[src/rtl/debounce_edge_pkg.sv]
// debounce_edge_pkg: FSM state encoding and parameter defaults shared by the debounce_edge slice.
package debounce_edge_pkg;

    localparam logic [1:0] ST_IDLE        = 2'd0;
    localparam logic [1:0] ST_CHK_PRESS   = 2'd1;
    localparam logic [1:0] ST_PRESSED     = 2'd2;
    localparam logic [1:0] ST_CHK_RELEASE = 2'd3;

    typedef enum logic [1:0] {
        IDLE        = ST_IDLE,
        CHK_PRESS   = ST_CHK_PRESS,
        PRESSED     = ST_PRESSED,
        CHK_RELEASE = ST_CHK_RELEASE
    } state_e;

    localparam int DEF_DEBOUNCE_CYCLES = 20;
    localparam int DEF_LONG_CYCLES     = 200;
    localparam int DEF_CNT_W           = 16;

endpackage

[src/rtl/debounce_counter.sv]
// debounce_counter: CNT_W-bit counter with clear, enable and terminal-count compare.
module debounce_counter
    import debounce_edge_pkg::*;
#(
    parameter int CNT_W = DEF_CNT_W
) (
    input  logic             clk,
    input  logic             rst_n,
    input  logic             clr,
    input  logic             en,
    input  logic [CNT_W-1:0] tc_val,
    output logic             tc
);

    logic [CNT_W-1:0] cnt;

    // clr together with en restarts the count at 1 (first matching sample).
    always_ff @(posedge clk or negedge rst_n) begin
        if (!rst_n)
            cnt <= '0;
        else if (clr || en)
            cnt <= clr ? CNT_W'(en) : cnt + CNT_W'(en);
    end

    assign tc = cnt == tc_val;

endmodule

[src/rtl/debounce_edge.sv]
// debounce_edge: button debouncer with press/release/long-press pulses and a wrapping press counter.
module debounce_edge
    import debounce_edge_pkg::*;
#(
    parameter int DEBOUNCE_CYCLES = DEF_DEBOUNCE_CYCLES,
    parameter int LONG_CYCLES     = DEF_LONG_CYCLES,
    parameter int CNT_W           = DEF_CNT_W
) (
    input  logic       clk,
    input  logic       rst_n,
    input  logic       sync_in,
    output logic       btn_level,
    output logic       press_pulse,
    output logic       release_pulse,
    output logic       long_pulse,
    output logic [7:0] press_count
);

    localparam logic [CNT_W-1:0] DEB_TC  = CNT_W'(DEBOUNCE_CYCLES - 1);
    localparam logic [CNT_W-1:0] LONG_TC = CNT_W'(LONG_CYCLES - 1);

    state_e           state;
    logic [CNT_W-1:0] hold_cnt;
    logic             long_done;
    logic             seek_release;
    logic             diff;
    logic             chk;
    logic             deb_tc;
    logic             deb_clr;
    logic             deb_en;

    // The debounce counter runs while the input differs from the level being held.
    always_comb begin
        seek_release = state == PRESSED || state == CHK_RELEASE;
        diff         = sync_in ^ seek_release;
        chk          = state == CHK_PRESS || state == CHK_RELEASE;
        deb_en       = diff && !(chk && deb_tc);
        deb_clr      = !chk || !diff || deb_tc;
    end

    debounce_counter #(.CNT_W(CNT_W)) u_deb (
        .clk    (clk),
        .rst_n  (rst_n),
        .clr    (deb_clr),
        .en     (deb_en),
        .tc_val (DEB_TC),
        .tc     (deb_tc)
    );

    always_ff @(posedge clk or negedge rst_n) begin
        if (!rst_n) begin
            state         <= IDLE;
            hold_cnt      <= '0;
            long_done     <= 1'b0;
            btn_level     <= 1'b0;
            press_pulse   <= 1'b0;
            release_pulse <= 1'b0;
            long_pulse    <= 1'b0;
            press_count   <= 8'd0;
        end else begin
            press_pulse   <= 1'b0;
            release_pulse <= 1'b0;
            long_pulse    <= 1'b0;
            case (state)
                IDLE: if (sync_in) state <= CHK_PRESS;
                CHK_PRESS: begin
                    if (!sync_in)
                        state <= IDLE;
                    else if (deb_tc) begin
                        state       <= PRESSED;
                        press_pulse <= 1'b1;
                        btn_level   <= 1'b1;
                        press_count <= press_count + 8'd1;
                        hold_cnt    <= '0;
                        long_done   <= 1'b0;
                    end
                end
                PRESSED: begin
                    if (!sync_in)
                        state <= CHK_RELEASE;
                    else begin
                        if (hold_cnt != '1) hold_cnt <= hold_cnt + CNT_W'(1);
                        if (hold_cnt == LONG_TC && !long_done) begin
                            long_pulse <= 1'b1;
                            long_done  <= 1'b1;
                        end
                    end
                end
                CHK_RELEASE: begin
                    // A bounce back to 1 resumes the same press with hold state intact.
                    if (sync_in)
                        state <= PRESSED;
                    else if (deb_tc) begin
                        state         <= IDLE;
                        release_pulse <= 1'b1;
                        btn_level     <= 1'b0;
                    end
                end
                default: state <= IDLE;
            endcase
        end
    end

endmodule

[config.mk]
export PLATFORM = asap7
export DESIGN_NAME = debounce_edge
export DESIGN_NICKNAME = d
export VERILOG_FILES = /design/src/rtl/debounce_edge_pkg.sv /design/src/rtl/debounce_counter.sv /design/src/rtl/debounce_edge.sv
export SDC_FILE = /design/constraint.sdc
export NUM_CORES = 1
export LEC_CHECK = 0
export BUFFER_PORTS_ARGS = -buffer_cell BUFx2_ASAP7_75t_R
export CAP_MARGIN = 20
export CORE_MARGIN = 1.2
export CORE_UTILIZATION = 50
export CORNER = BC
export DETAILED_ROUTE_END_ITERATION = 12
export HOLD_SLACK_MARGIN = 5.0
export PLACE_DENSITY = 0.7
export RECOVER_POWER = 100
export SYNTH_ARGS = -nofsm -noshare
export SYNTH_HDL_FRONTEND = slang
export SYNTH_HIERARCHICAL = 1
export SYNTH_MINIMUM_KEEP_SIZE = 0
export SYNTH_SLANG_ARGS = --single-unit
[constraint.sdc]
# times in ps, capacitances in fF
create_clock -name clk -period 360 [get_ports clk]
set_input_delay 36 -clock clk [delete_from_list [all_inputs] [get_ports clk]]
set_output_delay 36 -clock clk [all_outputs]
set_load 2 [all_outputs]
==> results of run 1 <==
routing by layer:
metal / track usage / wire, um / part of all wire
M7: 0 / 0 / 0
M6: 0 / 0 / 0
M2: 0.166 / 308 / 0.42
M5: 0.00996 / 5 / 0.0068
M4: 0.0167 / 49 / 0.067
M3: 0.133 / 371 / 0.50
final cells by class:
type | instances | area [um^2]
clock buffers | 6 | 0.437
clock inverters | 1 | 0.0729
fillers | 456 | 34.0
inverters | 38 | 1.66
multi-input cells | 199 | 22.4
flip-flops and latches | 47 | 17.8
well taps | 66 | 1.92
tie cells | 63 | 2.76
repair buffers | 17 | 1.25
power by group through the flow:
stage | clock, W | sequential [W] | combinational (W)
5_1_grt | 0.0000915 | 0.000126 | 0.0000323
3_5_place_dp | 0 | 0.000130 | 0.0000303
6_report | 0.0000849 | 0.000126 | 0.0000304
2_1_floorplan | 0 | 0.000128 | 0.0000270
3_3_place_gp | 0 | 0.000130 | 0.0000303
4_1_cts | 0.0000876 | 0.000126 | 0.0000303
cell families (layout without fill, tap and decap cells):
logic type	Yosys count	count (layout)	synth area share
compound gates	53	53	0.150
xor+xnor	29	29	0.108
buf+inv	52	62	0.0703
other cells	3	63	0.00303
flops	47	47	0.411
simple gates	117	117	0.258
metrics by stage:
step	cell area (um^2)	setup WS, ps	std cells	hold slack (ps)
after floorplan	46.0	62.1	361	19.1
after global placement	47.9	60.4	430	37.9
after detailed placement	47.9	58.4	430	38.2
after CTS	48.4	52.4	437	23.2
after global routing	48.3	39.7	437	17.8
final	48.3	49.9	437	16.9
worst register-to-register path: cells and delay by family (launching register included):
kind | cells | stage delay (ps)
and+or+nand+nor | 4 | 106
buffers and inverters | 2 | 50
AOI/OAI and AO/OA | 3 | 61
DFF | 1 | 60
xor gates and xnor gates | 1 | 21
state kept, by name, summed over array words and instances (netlist names):
signal,flops
btn_level,1
press_pulse,1
long_pulse,1
u_deb/cnt,16
hold_cnt,16
press_count,8
long_done,1
state,2
release_pulse,1
synthesized netlist by cell type, types with 7 or more instances:
master / number / area (um^2)
AND4x1: 8 / 0.816
XNOR2x2: 7 / 1.12
AND2x2: 13 / 1.14
OR2x2: 8 / 0.700
NOR2x1: 14 / 1.22
OR5x1: 8 / 0.933
OAI21x1: 10 / 1.17
DFFASRHQNx1: 47 / 17.8
XOR2x2: 21 / 3.37
OA21x2: 10 / 1.02
OR3x1: 25 / 2.19
INVx1: 36 / 1.57
OR4x1: 13 / 1.33
AO21x1: 13 / 1.14
AND3x1: 12 / 1.05
worst min path at each step:
stage | startpoint | endpoint | slack, ps
6_report | rst_n | press_count[6] | 17
3_5_place_dp | btn_level | btn_level | 38
2_1_floorplan | rst_n | btn_level | 19
3_3_place_gp | btn_level | btn_level | 38
4_1_cts | rst_n | press_count[6] | 23
5_1_grt | rst_n | press_count[6] | 18
placed cells by master, fill, tap and decap left out, types with 3 or more instances in the layout:
master | Yosys | routed
OA211x2 | 5 | 5
OA21x2 | 10 | 10
TIEHIx1 | 2 | 50
BUFx2 | 6 | 22
DFFASRHQNx1 | 47 | 47
AND4x1 | 8 | 8
INVx1 | 36 | 38
NOR2x1 | 14 | 14
AND5x1 | 4 | 4
AND2x2 | 13 | 13
XOR2x2 | 21 | 21
NOR3x1 | 3 | 3
OAI21x1 | 10 | 10
OR4x1 | 13 | 14
OR3x1 | 25 | 25
OR5x1 | 8 | 8
AO21x1 | 13 | 13
OR2x2 | 8 | 8
NAND2x1 | 6 | 6
XNOR2x2 | 7 | 7
AOI211x1 | 3 | 3
AND3x1 | 12 | 12
TIELOx1 | 1 | 13
==> impl_metrics.toml, run 1 <==
[detailed_routing]
detail_route.vias_per_cell = 6.56
num_vias = 2866
first_iter_violations = 81
average_wire_per_cell_in_the_routed_design_um = 1.68
post-route-drc-count = 0
number_of_nets_with_antenna_violations_after_detailed_routing = 0
detail_route.first_pass.iterations = 3
drt_wl_total_um = 735

[placed_design]
detailed_place_hpwl_um = 555
port-buffer-count = 14
place.gp.congestion = 0.554

[cells_and_area]
final_core_util = 0.587
final_layout_size_suffix_gt1_frac = 0.256
syn_to_final_growth_pct = 11.3
finalNetCount = 374
number_of_inserted_diodes = 0

[critical_path]
critPathLaunchType = "flop"
path_max_fanout = 8
crit_buf_inv = 2
critical_path_depth = 10
worst_path_cell_chain = "XOR2x2 > AND4x1 > AND5x1 > AND3x1 > BUFx2 > AOI21x1 > INVx1 > OR5x1 > OA31x2 > OA21x2"
regToRegEndpoint = "u_deb/cnt[12]"
critical_path.startpoint = "u_deb/cnt[3]"
critical_path_end = "u_deb/cnt[12]"
worstPathRequired_ps = 388
setup.worst_path.class = "flop to flop"
cp_top_family = "simple AND/OR/NAND/NOR gates"
end_kind = "flop"
slowest_stage = "DFFASRHQNx1"
critical_path.max_stage_delay_ps = 60
r2r_start = "u_deb/cnt[3]"
r2r_setup_slack_ps = 50
critical_path_arrival_ps = 338
r2r_cells = 10

[run]
timing.max_cap.violations = 0

[cts]
clk_path_buf_depth = 2
cts_made_buffers = 5
cts.sinks = 47
cts_root_buffer = "BUFx2"
resize_count_post_cts = 0
cts_post_setup_buffers_inserted = 0
cts_hold_buffers = 0
cts_tree = "built"
worst_skew_pair.late_latency_ps = 41
cts.htree.levels = 2
cts.reportedPaths.clkPinSlew_ps = 29

[sta]
slew_violations = 0
timing.max_slew.rel_slack = 0.510
finalSetupViolCount = 0
final-hold-violation-count = 0
grt_setup_unrepaired = "no"
finalSetupTns_ps = 0
worst-slew-pin-transition_ps = 157
finalClockSkew_ps = 5.12
fin_crit_sh = 0.861
final_period_minus_worst_setup_slack_ps = 310
timing.fmax_mhz = 3220

[floorplanning]
die_y_um = 11.7
placeableCoreArea_um2 = 82.3
floorplan.initialDensity = 0.527
fp-row-count = 33
die_area_um2 = 137
chipWidth_um = 11.7
ios = 15

[yosys]
register_area_share_after_synthesis = 0.411
yosys_warnings = 33
synthesis.area_per_instance_um2 = 0.144
yosys_register_bits = 47
netlist_area_before_placement_um2 = 43.4
yosys.cell_types.count = 39
synth_async_sr_flop_share = 1.00
synthFlopType = "DFFASRHQNx1"
synthesized_instance_count = 301

[power_and_ir_drop]
power_switching_w = 0.0000826
power.ir.vdd_worst_uv = 1570
proportion_of_power_drawn_by_combinational_gates = 0.126
p_seq_frac = 0.522
design_power_total_w = 0.000241
swShare = 0.343
lkg_pwr_nw = 23.5
clockPowerShare = 0.352
power_density_mw_per_mm2 = 4990
intPower_w = 0.000158

[global_route]
grt_max_degree = 48
grt_remaining_overflow = 0
grt_pass1_vias = 2661
track_usage = 0.0669
first_pass_grt_wire_length_um = 1230

[outcome]
status = "finished clean"

[hold_path]
hold_path_class = "input port to asynchronous set/reset pin"
(Power assumes the default switching activity.)
==> inputs of run 2 (changes only) <==
--- a/config.mk
+++ b/config.mk
@@ -11,6 +11,7 @@
 export CORE_UTILIZATION = 50
 export CORNER = BC
 export DETAILED_ROUTE_END_ITERATION = 12
+export GPL_TIMING_DRIVEN = 0
 export HOLD_SLACK_MARGIN = 5.0
 export PLACE_DENSITY = 0.7
 export RECOVER_POWER = 100
==> run 2 against run 1 <==
Non-clock buffer count is 10 higher. Setup slack worse by 17 ps. Core utilization is 1.5 points higher. Combinational power is 8.6% higher. Clock power is 32% higher. Sequential share of layout area is 0.94 points lower. Die area stayed put.
==> impl_metrics.toml, run 2 (synthesis gave the netlist of run 1 again) <==
[cells_and_area]
number_of_inserted_diodes = 0
final_layout_size_suffix_gt1_frac = 0.280
finalNetCount = 384
reg_top3 = "hold_cnt x16, u_deb/cnt x16, press_count x8"
final_cell_mix = "50 x TIEHIx1, 47 x DFFASRHQNx1, 37 x INVx1"
final_core_util = 0.602
syn_to_final_growth_pct = 14.3
mostFrequentLayoutCell = "TIEHIx1"

[global_route]
grt_max_degree = 48
grt_remaining_overflow = 0
first_pass_grt_wire_length_um = 1240
grt_pass1_vias = 2690
track_usage = 0.0675

[floorplanning]
die_y_um = 11.7
chipWidth_um = 11.7
ios = 15
fp-row-count = 33
placeableCoreArea_um2 = 82.3
die_area_um2 = 137
floorplan.initialDensity = 0.527

[sta]
timing.fmax_mhz = 3050
finalSetupViolCount = 0
finalClockSkew_ps = 4.34
final_period_minus_worst_setup_slack_ps = 328
slew_violations = 0
worst-slew-pin-transition_ps = 164
grt_setup_unrepaired = "no"
final-hold-violation-count = 0
timing.max_slew.rel_slack = 0.489
finalSetupTns_ps = 0
fin_crit_sh = 0.910

[critical_path]
critPathLaunchType = "flop"
r2r_cells = 10
end_kind = "flop"
path_max_fanout = 8
setup.worst_path.class = "flop to flop"
r2r_setup_slack_ps = 32
worstPathRequired_ps = 389
critical_path_arrival_ps = 357

[power_and_ir_drop]
power.ir.vdd_worst_uv = 1860
power_density_mw_per_mm2 = 5430
lkg_pwr_nw = 25.3

[cts]
cts_post_setup_buffers_inserted = 0
cts_tree = "built"
cts_hold_buffers = 0
clk_path_buf_depth = 2
cts.reportedPaths.clkPinSlew_ps = 34
cts.htree.levels = 2
cts_made_buffers = 5
cts_root_buffer = "BUFx2"
cts.sinks = 47
worst_skew_pair.late_latency_ps = 43
resize_count_post_cts = 0

[detailed_routing]
num_vias = 2949
m3RoutedLength_um = 357
first_iter_violations = 104
wl_m2_um = 311
number_of_nets_with_antenna_violations_after_detailed_routing = 0
detail_route.first_pass.iterations = 2
detailroute.wirelength.m4_um = 55
average_wire_per_cell_in_the_routed_design_um = 1.63
drt_wl_total_um = 731
post-route-drc-count = 0
detail_route.vias_per_cell = 6.58

[run]
timing.max_cap.violations = 0

[placed_design]
place.gp.congestion = 0.576
detailed_place_hpwl_um = 537
port-buffer-count = 13

[outcome]
status = "finished clean"

[hold_path]
hold_path_class = "input port to asynchronous set/reset pin"
==> run 2: changes by cell type in the layout (fill, tap and decap cells not counted) <==
cell    before  now
BUFx3        1    3
BUFx12       0    1
BUFx2       22   26
BUFx6f       0    3
INVx4        0    2
INVx1       38   37
==> run 2: stage by stage <==
step	setup slack, ps	hold slack [ps]	area (um^2)	power (W)	instances
2_1_floorplan	62.1	19.1	46.0	0.000155	361
3_3_place_gp	45.0	38.1	48.9	0.000161	440
3_5_place_dp	44.2	38.4	48.9	0.000161	440
4_1_cts	37.7	13.6	49.6	0.000270	448
5_1_grt	22.2	12.3	49.5	0.000278	448
6_report	32.4	13.6	49.5	0.000269	448
==> run 2: final timing paths <==
check                            endpoint         start
setup / recovery           press_count[7]  u_deb/cnt[3]
hold / removal             press_count[7]         rst_n
setup reg to reg           press_count[7]  u_deb/cnt[3]
hold reg to reg                 btn_level     btn_level
max in group asynchronous     hold_cnt[8]         rst_n
min in group clk                 state[1]       sync_in
==> run 2: final cells by class <==
cell class / instances / area (um^2)
plain buffers: 14 / 1.28
clock buffers: 6 / 0.598
clock inverters: 2 / 0.175
fillers: 461 / 32.7
inverters: 38 / 1.69
multi-input cells: 199 / 22.4
flip-flops and latches: 47 / 17.8
well taps: 66 / 1.92
tie cells: 63 / 2.76
repair buffers: 13 / 0.948
==> run 2: per-layer routing <==
metal,share of wire,vias up,GRT usage
M4,0.075,8,0.0164
M6,0,0,0
M7,0,-,0
M3,0.49,144,0.133
M2,0.43,1658,0.168
M1,-,1139,-
M5,0.0096,0,0.0109
==> run 2: where the power goes <==
| part | switching, W | internal [W] | total, W |
|---|---|---|---|
| sequential | 0.00000178 | 0.000123 | 0.000125 |
| clock | 0.0000697 | 0.0000420 | 0.000112 |
| combinational | 0.0000206 | 0.0000124 | 0.0000330 |
==> run 2: critical path, stage by stage (launching register included) <==
cell and delay (ps):
DFFASRHQNx1 63, XOR2x2 21, AND4x1 22, AND5x1 26, AND3x1 18, BUFx2 22
INVx1 8, OR4x1 38, OR4x1 41, OR5x1 39, XNOR2x1 11
==> inputs of run 3 (changes only) <==
--- a/config.mk
+++ b/config.mk
@@ -8,13 +8,14 @@
 export BUFFER_PORTS_ARGS = -buffer_cell BUFx2_ASAP7_75t_R
 export CAP_MARGIN = 20
 export CORE_MARGIN = 1.2
-export CORE_UTILIZATION = 50
+export CORE_UTILIZATION = 40
 export CORNER = BC
 export DETAILED_ROUTE_END_ITERATION = 12
 export GPL_TIMING_DRIVEN = 0
 export HOLD_SLACK_MARGIN = 5.0
-export PLACE_DENSITY = 0.7
-export RECOVER_POWER = 100
+export PLACE_DENSITY = 0.59
+export RECOVER_POWER = 25
+export SLEW_MARGIN = 0
 export SYNTH_ARGS = -nofsm -noshare
 export SYNTH_HDL_FRONTEND = slang
 export SYNTH_HIERARCHICAL = 1
==> run 3 against run 2 <==
Clock power decreased by 16%. Highest routed layer unchanged. Setup slack improved by 7.3 ps. Die area increased by 20%. Largest cell class unchanged. Routed wire length increased by 4.9%. Clock-buffer cell count decreased by 1.
==> impl_metrics.toml, run 3 (synthesis gave the netlist of run 1 again) <==
[power_and_ir_drop]
swShare = 0.366
clockPowerShare = 0.375
p_seq_frac = 0.494
intPower_w = 0.000160
power_density_mw_per_mm2 = 5060
lkg_pwr_nw = 25.3
proportion_of_power_drawn_by_combinational_gates = 0.131
power_switching_w = 0.0000923
power.ir.vdd_worst_uv = 1770

[global_route]
grt_remaining_overflow = 0
track_usage = 0.0590
grt_pass1_vias = 2727
grt_max_degree = 48
first_pass_grt_wire_length_um = 1280

[cells_and_area]
final_layout_size_suffix_gt1_frac = 0.285
finalNetCount = 384
syn_to_final_growth_pct = 14.7
reg_top3 = "hold_cnt x16, u_deb/cnt x16, press_count x8"
final_cell_mix = "50 x TIEHIx1, 47 x DFFASRHQNx1, 36 x INVx1"
post_layout_nonfiller_instances = 458
final_core_util = 0.468
number_of_inserted_diodes = 0
mostFrequentLayoutCell = "TIEHIx1"
final_design_area_no_fill_um2 = 49.7

[sta]
finalSetupTns_ps = 0
slew_violations = 0
finalClockSkew_ps = 4.03
grt_setup_unrepaired = "no"
final-hold-violation-count = 0
timing.fmax_mhz = 3120
worst-slew-pin-transition_ps = 157
final_critical_path_setup_slack_ps = 39.7
finalSetupViolCount = 0
timing.max_slew.rel_slack = 0.511
final_period_minus_worst_setup_slack_ps = 320
fin_crit_sh = 0.890

[cts]
clk_path_buf_depth = 2
resize_count_post_cts = 0
cts_hold_buffers = 0
cts.htree.levels = 2
cts.sinks = 47
cts_post_setup_buffers_inserted = 0
cts_root_buffer = "BUFx2"
cts_tree = "built"
worst_skew_pair.late_latency_ps = 43
cts.reportedPaths.clkPinSlew_ps = 34
cts_made_buffers = 5

[detailed_routing]
drt_wl_total_um = 767
detail_route.vias_per_cell = 6.38
num_vias = 2922
average_wire_per_cell_in_the_routed_design_um = 1.67
detail_route.first_pass.iterations = 4
number_of_nets_with_antenna_violations_after_detailed_routing = 0
first_iter_violations = 77
post-route-drc-count = 0

[critical_path]
path_max_fanout = 8
slowest_stage = "DFFASRHQNx1"
critical-path-top-cell-by-count = "OR4x1"
critical_path.max_stage_delay_ps = 63
end_kind = "flop"
worst_path_cell_chain = "XOR2x2 > AND4x1 > AND5x1 > AND3x1 > BUFx4f > INVx1 > OR4x1 > OR4x1 > OR4x1 > XNOR2x2"
crit_buf_inv = 2
cp_top_family = "simple AND/OR/NAND/NOR gates"
critical_path_arrival_ps = 351
setup.worst_path.class = "flop to flop"
worstPathRequired_ps = 391
critPathLaunchType = "flop"

[placed_design]
placed_area_um2 = 49.1
dpl.cell_count = 450
dp_slack_ps = 44.4
port-buffer-count = 13
place.gp.congestion = 0.539
detailed_place_hpwl_um = 555

[floorplanning]
placeableCoreArea_um2 = 106
die_area_um2 = 164
floorplan.initialDensity = 0.408
chipWidth_um = 12.8
fp-row-count = 38
die_y_um = 12.8
ios = 15

[hold_path]
hold_path_class = "input port to flop"

[run]
timing.max_cap.violations = 0

[outcome]
status = "finished clean"
-- run 3: changes by cell type in the layout (fill, tap and decap cells not counted), sizes merged --
cell / previous run / this run
INV: 40 / 41
BUF: 33 / 32
-- run 3: through the flow --
step,hold slack [ps],total power [W]
6_report,13.6,0.000252
3_5_place_dp,39.1,0.000161
5_1_grt,10.8,0.000262
4_1_cts,11.5,0.000255
2_1_floorplan,19.1,0.000155
3_3_place_gp,38.1,0.000161
-- run 3: layout make-up --
type | instances | area [um^2]
Fill cell | 573 | 56.6
Tie cell | 63 | 2.76
Tap cell | 76 | 2.22
Timing Repair Buffer | 13 | 0.948
Inverter | 38 | 1.71
Clock buffer | 5 | 0.365
Clock inverter | 3 | 0.233
Buffer | 14 | 1.34
Multi-Input combinational cell | 199 | 22.4
Sequential cell | 47 | 17.8
-- run 3: path summary, 6_finish.rpt --
check / from / to / slack [ps] / cells after the start
max: u_deb/cnt[3] / press_count[6] / 40 / 10
min: sync_in / state[1] / 14 / 3
max reg2reg: u_deb/cnt[3] / press_count[6] / 40 / 10
min reg2reg: btn_level / btn_level / 38 / 1
max in group asynchronous: rst_n / u_deb/cnt[10] / 310 / 1
min in group asynchronous: rst_n / hold_cnt[10] / 19 / 1
-- run 3: metal layers --
| metal | vias up | share of wire | wire (um) | GRT usage |
|---|---|---|---|---|
| M4 | 15 | 0.063 | 48 | 0.0148 |
| M7 | - | 0 | 0 | 0 |
| M5 | 0 | 0.017 | 13 | 0.0142 |
| M1 | 1140 | - | - | - |
| M6 | 0 | 0 | 0 | 0 |
| M2 | 1657 | 0.40 | 309 | 0.131 |
| M3 | 110 | 0.52 | 396 | 0.126 |
-- run 3: power groups by stage --
stage          Clock [W]  Combinational (W)  Sequential (W)
2_1_floorplan          0          0.0000270        0.000128
3_3_place_gp           0          0.0000328        0.000129
3_5_place_dp           0          0.0000328        0.000129
4_1_cts        0.0000978          0.0000329        0.000125
5_1_grt         0.000102          0.0000349        0.000125
6_report       0.0000944          0.0000329        0.000125
-- run 3: worst register-to-register path, stage by stage (launching register included) --
cell         delay, ps
DFFASRHQNx1         63
XOR2x2              21
AND4x1              21
AND5x1              26
AND3x1              20
BUFx4f              18
INVx1                7
OR4x1               37
OR4x1               42
OR4x1               31
XNOR2x2             21
